===== config.mk =====
export PLATFORM = ihp-sg13g2
export DESIGN_NAME = pt_reader
export DESIGN_NICKNAME = d
export VERILOG_FILES = /design/src/rtl/pt_pkg.sv /design/src/rtl/pt_reader.sv
export SDC_FILE = /design/constraint.sdc
export NUM_CORES = 1
export LEC_CHECK = 0
export ABC_AREA = 1
export BUFFER_PORTS_ARGS = -buffer_cell sg13g2_buf_2
export CAP_MARGIN = 20
export CELL_PAD_IN_SITES_DETAIL_PLACEMENT = 1
export CELL_PAD_IN_SITES_GLOBAL_PLACEMENT = 2
export CORE_MARGIN = 22
export CORE_UTILIZATION = 31
export CTS_CLUSTER_DIAMETER = 200
export DETAILED_ROUTE_END_ITERATION = 6
export MAX_ROUTING_LAYER = Metal4
export PLACE_DENSITY_LB_ADDON = 0.1
export REMOVE_ABC_BUFFERS = 1
export SLEW_MARGIN = 10
export SYNTH_ARGS = -nofsm -noshare
export SYNTH_HDL_FRONTEND = slang
export SYNTH_SLANG_ARGS = --single-unit

===== constraint.sdc =====
create_clock -name clk -period 1.1 [get_ports clk]
set_clock_uncertainty 0.15 [all_clocks]
set_input_delay 0.22 -clock clk [delete_from_list [all_inputs] [get_ports clk]]
set_output_delay 0.22 -clock clk [all_outputs]
set_load 0.01 [all_outputs]

===== src/rtl/pt_pkg.sv =====
// pt_pkg: shared types and constants for the plaintext reader.
// Holds the FSM state enum, memory layout and printable-ASCII bounds.
package pt_pkg;

    typedef enum logic [2:0] {
        IDLE     = 3'd0,
        LEN_RD   = 3'd1,
        LEN_CAP  = 3'd2,
        BYTE_RD  = 3'd3,
        BYTE_CAP = 3'd4,
        SEND     = 3'd5
    } pt_state_e;

    localparam logic [7:0] LEN_ADDR  = 8'd0;
    localparam logic [7:0] ASCII_MIN = 8'h20;
    localparam logic [7:0] ASCII_MAX = 8'h7E;

    function automatic logic is_printable(input logic [7:0] b);
        return (b >= ASCII_MIN) && (b <= ASCII_MAX);
    endfunction

endpackage


===== src/rtl/pt_reader.sv =====
// pt_reader: streams a length-prefixed string out of a sync-read memory.
// Define PT_ASCII_CHECK_EN to abort on non-printable bytes (bad_char).
module pt_reader
    import pt_pkg::*;
(
    input  logic       clk,
    input  logic       rst,
    input  logic       en,
    output logic       rdy,
    output logic [7:0] pt_addr,
    input  logic [7:0] pt_rddata,
    output logic [7:0] out_data,
    output logic       out_valid,
    input  logic       out_ready,
    output logic       out_last,
    output logic       bad_char
);

    pt_state_e  state;
    pt_state_e  state_nx;
    logic [7:0] len;
    logic [7:0] idx;
    logic [7:0] data_q;
    logic       byte_ok;

`ifdef PT_ASCII_CHECK_EN
    logic bad_q;

    assign byte_ok  = is_printable(pt_rddata);
    assign bad_char = bad_q;

    // sticky abort flag, cleared when a new message is started
    always_ff @(posedge clk) begin
        if (rst) begin
            bad_q <= 1'b0;
        end else if (state == IDLE && en) begin
            bad_q <= 1'b0;
        end else if (state == BYTE_CAP && !byte_ok) begin
            bad_q <= 1'b1;
        end
    end
`else
    assign byte_ok  = 1'b1;
    assign bad_char = 1'b0;
`endif

    assign out_data = data_q;

    // state register
    always_ff @(posedge clk) begin
        if (rst) begin
            state <= IDLE;
        end else begin
            state <= state_nx;
        end
    end

    // next-state logic
    always_comb begin
        state_nx = state;
        unique case (state)
            IDLE: begin
                if (en) state_nx = LEN_RD;
            end
            LEN_RD: begin
                state_nx = LEN_CAP;
            end
            LEN_CAP: begin
                state_nx = (pt_rddata == 8'd0) ? IDLE : BYTE_RD;
            end
            BYTE_RD: begin
                state_nx = BYTE_CAP;
            end
            BYTE_CAP: begin
                state_nx = byte_ok ? SEND : IDLE;
            end
            SEND: begin
                if (out_ready) state_nx = (idx == len) ? IDLE : BYTE_RD;
            end
            default: begin
                state_nx = IDLE;
            end
        endcase
    end

    // length, index and output byte registers
    always_ff @(posedge clk) begin
        if (rst) begin
            len    <= 8'd0;
            idx    <= 8'd0;
            data_q <= 8'd0;
        end else begin
            case (state)
                LEN_CAP: begin
                    len <= pt_rddata;
                    idx <= 8'd1;
                end
                BYTE_CAP: begin
                    if (byte_ok) data_q <= pt_rddata;
                end
                SEND: begin
                    // idx stops at len so a 255-byte message never wraps
                    if (out_ready && idx != len) idx <= idx + 8'd1;
                end
                default: begin
                end
            endcase
        end
    end

    // Moore outputs decoded from the state
    always_comb begin
        rdy       = 1'b0;
        out_valid = 1'b0;
        out_last  = 1'b0;
        pt_addr   = LEN_ADDR;
        unique case (state)
            IDLE: begin
                rdy = 1'b1;
            end
            LEN_RD: begin
                pt_addr = LEN_ADDR;
            end
            BYTE_RD: begin
                pt_addr = idx;
            end
            SEND: begin
                out_valid = 1'b1;
                out_last  = (idx == len);
            end
            default: begin
            end
        endcase
    end

endmodule


## Word level (Yosys, flattened, before mapping)

Index checks and enable logic that the tools add are counted.
Widths: inputs -> output; s select.

- Add/subtract/negate cells: 1
- Equal/unequal tests: 10
- Mux-type cells: 11
- Reductions and logical operators: 6

Operators with widths:

| cell | number |
|---|---|
| $pmux 3 s6 | 1 |
| $mux 8 | 2 |
| $pmux 8 s2 | 1 |
| $add 8x1->8 const B | 1 |
| $eq 8x8->1 | 1 |
| $logic_not 8->1 | 1 |
| $ne 8x8->1 | 1 |
| $eq 3x2->1 const B | 2 |
| $eq 3x3->1 const B | 2 |
| $mux 3 | 2 |
| $ne 2x2->1 const B | 3 |
| $mux 2 | 2 |
| $reduce_and 2->1 | 2 |
| $eq 3x1->1 const B | 1 |
| $logic_not 3->1 | 1 |
| $mux 1 | 3 |
| $reduce_bool 2->1 | 1 |
| $logic_and 1x1->1 | 1 |

- Bits in registers: 27
- Output and inout port bits: 20
- Logic and storage cells: 32

## Longest topological paths before layout

Gate-level depths: netlist of the first run.

- Word-level depth: 4
- Mapped depth: 9
- Depth with buffers taken out: 8

## Worst setup path before layout of the first run

OpenSTA, ideal clock, no wires.

- Path type: register to register
- Start: register idx[0]
- End: register idx[7]
- Setup time: 0.127 ns
- Arrival time: 0.870 ns
- Slack: -0.047 ns
- Stages on the path, launching flop included: 10
- Path buffers: 1
- Cell sequence: dfrbpq_1 xnor2_1 nand2_1 nor2_2 nand2_2 nand3_1 buf_4 nand2_2 nand2_1 a21oi_2

- Longest elaborated chain between the ends: 4
- Elaborated cells on any way between the ends: 7

Ends and longest elaborated chain:

| element | line | text |
|---|---|---|
| start: declaration | pt_reader.sv:22 | `logic [7:0] idx;` |
| start signal: assignment | pt_reader.sv:103 | `if (out_ready && idx != len) idx <= idx + 8'd1;` |
| branches (longest 4 deep; another with $add 8x1->8) | - |  |

Parallel ways; which one is timed is not known. The select of a mux whose other input is x is not followed.
A chain may end at the register's enable or synchronous reset.

## Final worst setup path of the first run

- Start: register idx[4]
- End: output out_last

- Longest elaborated chain between the ends: 2

Ends and longest elaborated chain:

| element | line | text |
|---|---|---|
| $eq 8x8->1 | pt_reader.sv:129 | `out_last = (idx == len);` |
| $mux 1 | pt_reader.sv:117 | `unique case (state)` |
| end: declaration | pt_reader.sv:15 | `output logic out_last,` |

Every way passes these cells.

==> impl_metrics.ini, run 1 <==
[status]
status = complete, but fails checks
violations = negative setup slack

[timing]
worst_slew_pin_slew_ns = 0.243
fmax_ghz = 0.775
setup_violations = 38
fin_crit_ns = 1.29
drv_fanout = 0
slew_violations = 0
max-slew-margin-rel_pct = 90.3
hold_violations = 0
setup_ws_ns = -0.190
min_period_over_period_pct = 117
rsz0062_at_grt = yes
holdWs_ns = 0.0152

[critical_path]
worstPathRequired_ns = 0.73
cp_top_family = simple AND/OR/NAND/NOR gates
cp.arrival_ns = 0.92
critPathLaunchType = register
reg2reg_depth = 9
crit_path_end_kind = primary output
max_stage_delay_ns = 0.22
crit_start = idx[4]$_SDFFE_PP0P_
rr_startpoint = idx[1]$_SDFFE_PP0P_
crit_type = reg -> out
worstPathCellList = xnor2_1 -> nand2_1 -> nor2_2 -> nand2_2 -> buf_2 -> nor2_2 -> buf_2
cpMaxStageDelayCell = dfrbpq_2
worst-path-stages = 7
path_max_fanout = 4
critPathCapture = out_last
r2r_slack_ns = -0.17
timing.rr.end = idx[4]$_SDFFE_PP0P_
crit_buf_inv = 2

[cts]
cts_buffers = 5
cts_sinks = 27
cts_tree = built
cts_hold_buf = 0
cts.root.buffer_cell = buf_4
clk_pin_slew_ns = 0.05
clockBufferDepth = 2
clkLatencyLatePin_ns = 0.19
htreeDepth = 2

[yosys]
yosysMostFrequentCell = dfrbpq_1
seq_area_frac_synth_pct = 49.2
yosysTopAreaCell = dfrbpq_1
netlist_area_sq_mm = 0.00269
synth_area_leaders = dfrbpq_1 49%, a21oi_1 8.1%, o21ai_1 6.1%
synth_common_cells = 27 x dfrbpq_1, 24 x a21oi_1, 18 x inv_1, 18 x o21ai_1, 16 x nand2_1
yosys_most_used_dff = dfrbpq_1
yosysWarnings = 1
yosys.area.top_type_share_pct = 49.2
avgSynthCellArea_sq_um = 14.9
synthesis.instances = 180
ys_seq_elements = 27
yosysUniqueCellTypes = 26

[placement]
io_buffers = 30
place_congestion = 0.629
pre_cts_ws_ns = -0.121
dpl.hpwl_um = 5310

[drt]
wl_metal3_um = 2720
wl_metal4_um = 119
num_vias = 1625
drc = 0
drt_pre_antenna_iters = 4
drt_iter0_drc = 56
detail_route.wl_per_cell_um = 22.0
routed_wl_um = 7180
drt-metal2-wl_um = 4340
drt-vias-per-instance = 4.98
ant_nets = 0

[power]
ir_worst_vdd_uv = 4030
power_density_mw_per_mm2 = 756
p_leak_nw = 252
fin_total_pwr_mw = 3.16

[floorplan]
num_tap_cells = 0
fp.dieArea_sq_mm = 0.0188
die_w_um = 137
die_h_um = 137
start_util_pct = 32.0
rows = 24
io_pins = 32
coreArea_sq_mm = 0.00840

[global_routing]
grt_pass1_wl_um = 10700
grtUsageTotal_pct = 6.85
gr-total-overflow = 0
antenna_found_initial = 0
grt_start_max_net_pins = 9
first_global_vias = 1692

[run]
cap_violations = 0

[layout]
antenna_cells = 0
num-nets-final = 339
layout-drive-gt1-share_pct = 36.8
syn2layout_area_growth_pct = 55.4

[min_path]
min_path_type = in -> reg
## where the power goes
group | switching, mW | internal (mW) | total (mW)
clock | 0.219 | 0.171 | 0.391
sequential | 0.0752 | 1.57 | 1.65
combinational | 0.546 | 0.571 | 1.12
## what timing repair did
item,in CTS,in global routing
setup endpoints to repair,30,37
gates resized for setup,38,29
setup buffers,20,27
pin swaps,15,17
## per-stage QoR
stage | area [sq um] | std cells | util [%] | TNS [ns]
global route | 4180 | 326 | 49.7 | -5.74
global placement | 3530 | 281 | 42.0 | -0.392
CTS | 3850 | 303 | 45.9 | -2.18
floorplan | 2820 | 200 | - | -1.39
finish | 4180 | 326 | 49.7 | -3.14
detailed placement | 3530 | 281 | 42.0 | -1.13
## logic make-up (layout without fill, tap and decap cells)
group | after synthesis | count (layout) | synth area share, %
buf+inv | 28 | 148 | 6.88
simple gates | 68 | 68 | 22.3
compound gates | 46 | 46 | 16.3
flops | 27 | 27 | 49.2
other cells | 2 | 28 | 0.540
xor+xnor | 9 | 9 | 4.86
## final cells by class
class                      count  area [sq um]
clock buffer                   5          72.6
timing repair buffer         120          1100
multi-input combinational    123          1290
fill                         626          4230
clock inverter                 1          5.44
inverter                      22           151
sequential                    27          1350
tie                           28           203
## layout by cell type, fill, tap and decap left out, drive strengths merged, types with 11 or more instances in the layout
cell	netlist	routed
a21oi	27	27
buf	6	125
dfrbpq	27	27
inv	22	23
nand2	18	18
nand3	11	11
nor2	16	16
nor3	13	13
o21ai	18	18
tiehi	1	27
## sequential cells by signal, summed over array words and instances (netlist names)
signal / cells
state: 3
out_data: 8
len: 8
idx: 8
## worst min path at each step
stage / from / to / cells past startpoint
finish: rst / state[1]$_SDFFE_PP0P_ / 2
global route: rst / state[1]$_SDFFE_PP0P_ / 2
CTS: rst / state[1]$_SDFFE_PP0P_ / 2
detailed placement: out_data[2]$_SDFFE_PP0P_ / out_data[2]$_SDFFE_PP0P_ / 2
global placement: out_data[4]$_SDFFE_PP0P_ / out_data[4]$_SDFFE_PP0P_ / 2
floorplan: rst / idx[6]$_SDFFE_PP0P_ / 1
## routing by layer
layer | track usage (%) | part of all wire (%)
Metal2 | 13.4 | 60
Metal3 | 7.04 | 38
Metal4 | 0.0737 | 1.7
Metal5 | - | 0
No activity file was read; power rests on OpenSTA's default activity.
==> inputs of run 2 (changes only) <==
Settings changed: REMOVE_ABC_BUFFERS 1 to not set.
==> impl_metrics.ini, run 2 (synthesis results as in run 1) <==
[drt]
drc = 0
drt_pre_antenna_iters = 4
drt-vias-per-instance = 4.97
ant_nets = 0
drt_iter0_drc = 88
routed_wl_um = 7400
detail_route.wl_per_cell_um = 23.3
num_vias = 1577

[critical_path]
reg2reg_depth = 8
crit_type = reg -> out
critPathLaunchType = register
cp_common_cell = nor2_2
max_stage_delay_ns = 0.23
worst-path-stages = 7
cp_top_family = simple AND/OR/NAND/NOR gates
path_max_fanout = 2
worstPathCellList = xnor2_1 -> nand2_1 -> nor2_2 -> nand2_2 -> buf_8 -> nor2_2 -> buf_2
cp.arrival_ns = 0.97
cpMaxStageDelayCell = dfrbpq_1
worstPathRequired_ns = 0.73
crit_path_end_kind = primary output
crit_buf_inv = 2

[cts]
cts_tree = built
cts.root.buffer_cell = buf_4
cts_buffers = 5
htreeDepth = 2
clk_pin_slew_ns = 0.06
clockBufferDepth = 2
cts_sinks = 27
clkLatencyLatePin_ns = 0.21

[floorplan]
die_h_um = 137
num_tap_cells = 0
rows = 24
die_w_um = 137
fp.dieArea_sq_mm = 0.0188
io_pins = 32
coreArea_sq_mm = 0.00840
start_util_pct = 32.0

[global_routing]
grtUsageTotal_pct = 7.20
grt_start_max_net_pins = 9
grt_pass1_wl_um = 11100
first_global_vias = 1788
antenna_found_initial = 0
gr-total-overflow = 0

[layout]
num-fill-cells = 612
mostFrequentLayoutCells = 49 x buf_1, 40 x buf_2, 27 x tiehi, 18 x o21ai_1, 18 x dfrbpq_1
antenna_cells = 0
layout-drive-gt1-share_pct = 38.2
final_common_cell = buf_1
syn2layout_area_growth_pct = 61.5
num-nets-final = 328
finalNonFillerCells = 317

[status]
violations = negative setup slack
status = complete, but fails checks

[timing]
drv_fanout = 0
fin_tns_setup_ns = -4.53
fmax_ghz = 0.745
fin_crit_ns = 1.34
hold_violations = 0
setup_violations = 31
worst_slew_pin_slew_ns = 0.232
slew_violations = 0
rsz0062_at_grt = yes
min_period_over_period_pct = 122
max-slew-margin-rel_pct = 90.8
setup_ws_ns = -0.242

[placement]
io_buffers = 30
place_congestion = 0.626
pre_cts_ws_ns = -0.113
placed_cells = 278
dpl.hpwl_um = 5200

[power]
power_density_mw_per_mm2 = 786
ir_worst_vdd_uv = 6790
p_leak_nw = 250
fin_total_pwr_mw = 3.41

[min_path]
min_path_type = in -> reg
holdPathStages = 3

[run]
cap_violations = 0
==> run 2: changes by cell type in the layout (fill, tap and decap cells not counted), sizes merged <==
cell         change
buf             -10
dlygate4sd3      +1
==> run 2: worst paths after layout <==
kind	endpoint	from	slack, ns
setup / recovery	out_last	len[0]$_SDFFE_PP0P_	-0.24
hold / removal	len[3]$_SDFFE_PP0P_	pt_rddata[3]	0.06
setup reg to reg	idx[5]$_SDFFE_PP0P_	idx[0]$_SDFFE_PP0P_	-0.20
hold reg to reg	out_data[3]$_SDFFE_PP0P_	out_data[3]$_SDFFE_PP0P_	0.19
==> run 2: through the flow <==
step	utilization (%)	hold WS, ns	cell area, sq um
final	51.7	0.0609	4340
after global routing	51.7	0.0678	4340
after CTS	47.7	0.0514	4010
after detailed placement	41.9	0.175	3530
after global placement	41.9	0.169	3530
after floorplan	-	0.155	2900
==> run 2: worst min-delay path: cells and delay by family <==
kind | cells | cell delay [ns]
AO/OA/AOI/OAI | 1 | 0.05
buffers and inverters | 2 | 0.11
==> run 2: final cells by class <==
class / count / area (sq um) / area share [%]
Tie cell: 28 / 203 / 4.68
Clock buffer: 7 / 87.1 / 2.01
Inverter: 22 / 147 / 3.38
Multi-Input combinational cell: 123 / 1310 / 30.1
Sequential cell: 27 / 1340 / 30.8
Timing Repair Buffer: 109 / 1250 / 28.9
Clock inverter: 1 / 5.44 / 0.125
==> run 2: what timing repair did <==
item	4_1_cts	5_1_grt
cloned	0	0
hold buffers	1	0
endpoints found under the setup margin	28	38
setup buffers	21	14
pin swaps	24	20
hold endpoints to repair	1	0
gates resized for setup	40	33
==> run 2: metal layers <==
| metal | global-route usage, % | wire (um) | vias up |
|---|---|---|---|
| Metal1 | - | - | 865 |
| Metal5 | - | 0 | - |
| Metal2 | 13.5 | 4410 | 698 |
| Metal4 | 0 | 61 | 0 |
| Metal3 | 7.85 | 2930 | 14 |
==> run 2: where the power goes <==
part           internal (mW)  switching [mW]  total (mW)
sequential              1.57          0.0772        1.64
combinational          0.738           0.592        1.33
clock                  0.192           0.249       0.441
==> inputs of run 3 (changes only) <==
==> constraint.sdc (replaced) <==
create_clock -name clk -period 1.1 [get_ports clk]
set_clock_uncertainty 0.15 [all_clocks]
set_input_delay 0.33 -clock clk [delete_from_list [all_inputs] [get_ports clk]]
set_output_delay 0.33 -clock clk [all_outputs]
set_load 0.01 [all_outputs]
==> impl_metrics.ini, run 3 (synthesis results as in run 1) <==
[floorplan]
fp.dieArea_sq_mm = 0.0188
start_util_pct = 32.0
die_h_um = 137
die_w_um = 137
num_tap_cells = 0
coreArea_sq_mm = 0.00840
rows = 24
io_pins = 32

[drt]
drt_iter0_drc = 67
num_vias = 1583
wl_metal4_um = 101
drt-vias-per-instance = 4.93
drt-metal2-wl_um = 4140
routed_wl_um = 7140
detail_route.wl_per_cell_um = 22.2
drc = 0
drt_pre_antenna_iters = 4
ant_nets = 0
wl_metal3_um = 2900

[run]
cap_violations = 0

[cts]
cts.root.buffer_cell = buf_4
cts_sinks = 27
clk_pin_slew_ns = 0.05
cts_tree = built
cts_hold_buf = 0
clkLatencyLatePin_ns = 0.20
htreeDepth = 2
cts_buffers = 5
clockBufferDepth = 2

[timing]
hold_violations = 0
fin_crit_ns = 1.34
setup_ws_ns = -0.237
min_period_over_period_pct = 122
drv_fanout = 0
slew_violations = 0
rsz0062_at_grt = yes
fin_tns_setup_ns = -3.98
worst_slew_pin_slew_ns = 0.253
setup_violations = 27
holdWs_ns = 0.189
fmax_ghz = 0.748
max-slew-margin-rel_pct = 89.9

[critical_path]
r2r_slack_ns = -0.19
crit_path_end_kind = primary output
cp.arrival_ns = 0.86
timing.rr.end = idx[6]$_SDFFE_PP0P_
reg2reg_depth = 9
crit_type = reg -> out
worstPathRequired_ns = 0.62
path_max_fanout = 2
rr_startpoint = len[2]$_SDFFE_PP0P_
critPathLaunchType = register

[min_path]
holdPathStages = 2
min_path_type = reg -> reg
hold_start = out_data[3]$_SDFFE_PP0P_
whs_endpoint = out_data[3]$_SDFFE_PP0P_

[layout]
mostFrequentLayoutCells = 63 x buf_1, 41 x buf_2, 27 x tiehi, 24 x a21oi_1, 18 x o21ai_1
postLayoutCoreUtil_pct = 48.8
final_common_cell = buf_1
layout-drive-gt1-share_pct = 34.0
num-nets-final = 332
num-fill-cells = 630
syn2layout_area_growth_pct = 52.4
antenna_cells = 0

[placement]
io_buffers = 30
pre_cts_ws_ns = -0.239
place_congestion = 0.624
dpl.hpwl_um = 5500

[power]
power_density_mw_per_mm2 = 765
pwr-share-comb_pct = 34.0
p_sw_uw = 847
p_clk_share_pct = 13.5
p_leak_nw = 255
power.share.sequential_pct = 52.5
internal_power_mw = 2.29
switching_share_pct = 27.0
ir_worst_vdd_uv = 5700

[global_routing]
grtUsageTotal_pct = 7.22
antenna_found_initial = 0
grt_start_max_net_pins = 9
first_global_vias = 1705
grt_pass1_wl_um = 11100
gr-total-overflow = 0

[status]
violations = negative setup slack
status = complete, but fails checks
## run 3: how the worst max path moves through the flow
| stage | start | endpoint | slack, ns | cells after the start |
|---|---|---|---|---|
| after floorplan | state[2]$_SDFFE_PP0P_ | idx[7]$_SDFFE_PP0P_ | -0.008 | 7 |
| after global placement | pt_rddata[4] | state[0]$_SDFFE_PP0P_ | -0.18 | 6 |
| after detailed placement | pt_rddata[4] | state[0]$_SDFFE_PP0P_ | -0.24 | 6 |
| after CTS | idx[1]$_SDFFE_PP0P_ | out_last | -0.25 | 6 |
| after global routing | state[0]$_SDFFE_PP0P_ | pt_addr[0] | -0.31 | 6 |
| final | len[2]$_SDFFE_PP0P_ | out_last | -0.24 | 6 |
## run 3: power by group through the flow
| stage | Combinational (mW) | Clock (mW) | Sequential, mW |
|---|---|---|---|
| 6_report | 1.07 | 0.423 | 1.65 |
| 5_1_grt | 1.16 | 0.479 | 1.66 |
| 4_1_cts | 0.948 | 0.443 | 1.64 |
| 3_5_place_dp | 0.777 | 0 | 1.66 |
| 3_3_place_gp | 0.747 | 0 | 1.65 |
| 2_1_floorplan | 0.383 | 0 | 1.67 |
## run 3: per-layer routing
layer	up-vias	GRT usage [%]	share of wire (%)
Metal3	15	7.52	41
Metal4	0	0	1.4
Metal1	872	-	-
Metal2	696	14.0	58
Metal5	-	-	0
## run 3: what timing repair did
item                                    CTS  global route
pin swaps                                17            14
endpoints found under the setup margin   35            38
endpoints found under the hold margin     0             0
setup buffers                            21             6
gates resized for setup                  25            24
## run 3: cell type report
cell class,count,area (sq um),share of cell area (%)
sequential,27,1350,32.9
multi-input combinational,123,1260,30.8
timing repair buffer,113,1050,25.5
tie,28,203,4.96
inverter,22,145,3.54
clock buffer,7,87.1,2.12
clock inverter,1,5.44,0.133
## run 3: stage by stage
stage / area, sq um / instances / power, mW
global route: 4100 / 321 / 3.30
global placement: 3600 / 289 / 2.40
finish: 4100 / 321 / 3.13
detailed placement: 3600 / 289 / 2.44
floorplan: 2900 / 206 / 2.05
CTS: 3950 / 317 / 3.03
## run 3: worst max-delay path, cell delays in order (launching register included)
cell      delay (ns)
dfrbpq_1        0.21
xnor2_1         0.10
nand2_1         0.08
nor2_2          0.07
nand2_2         0.07
nor2_2          0.05
buf_2           0.08
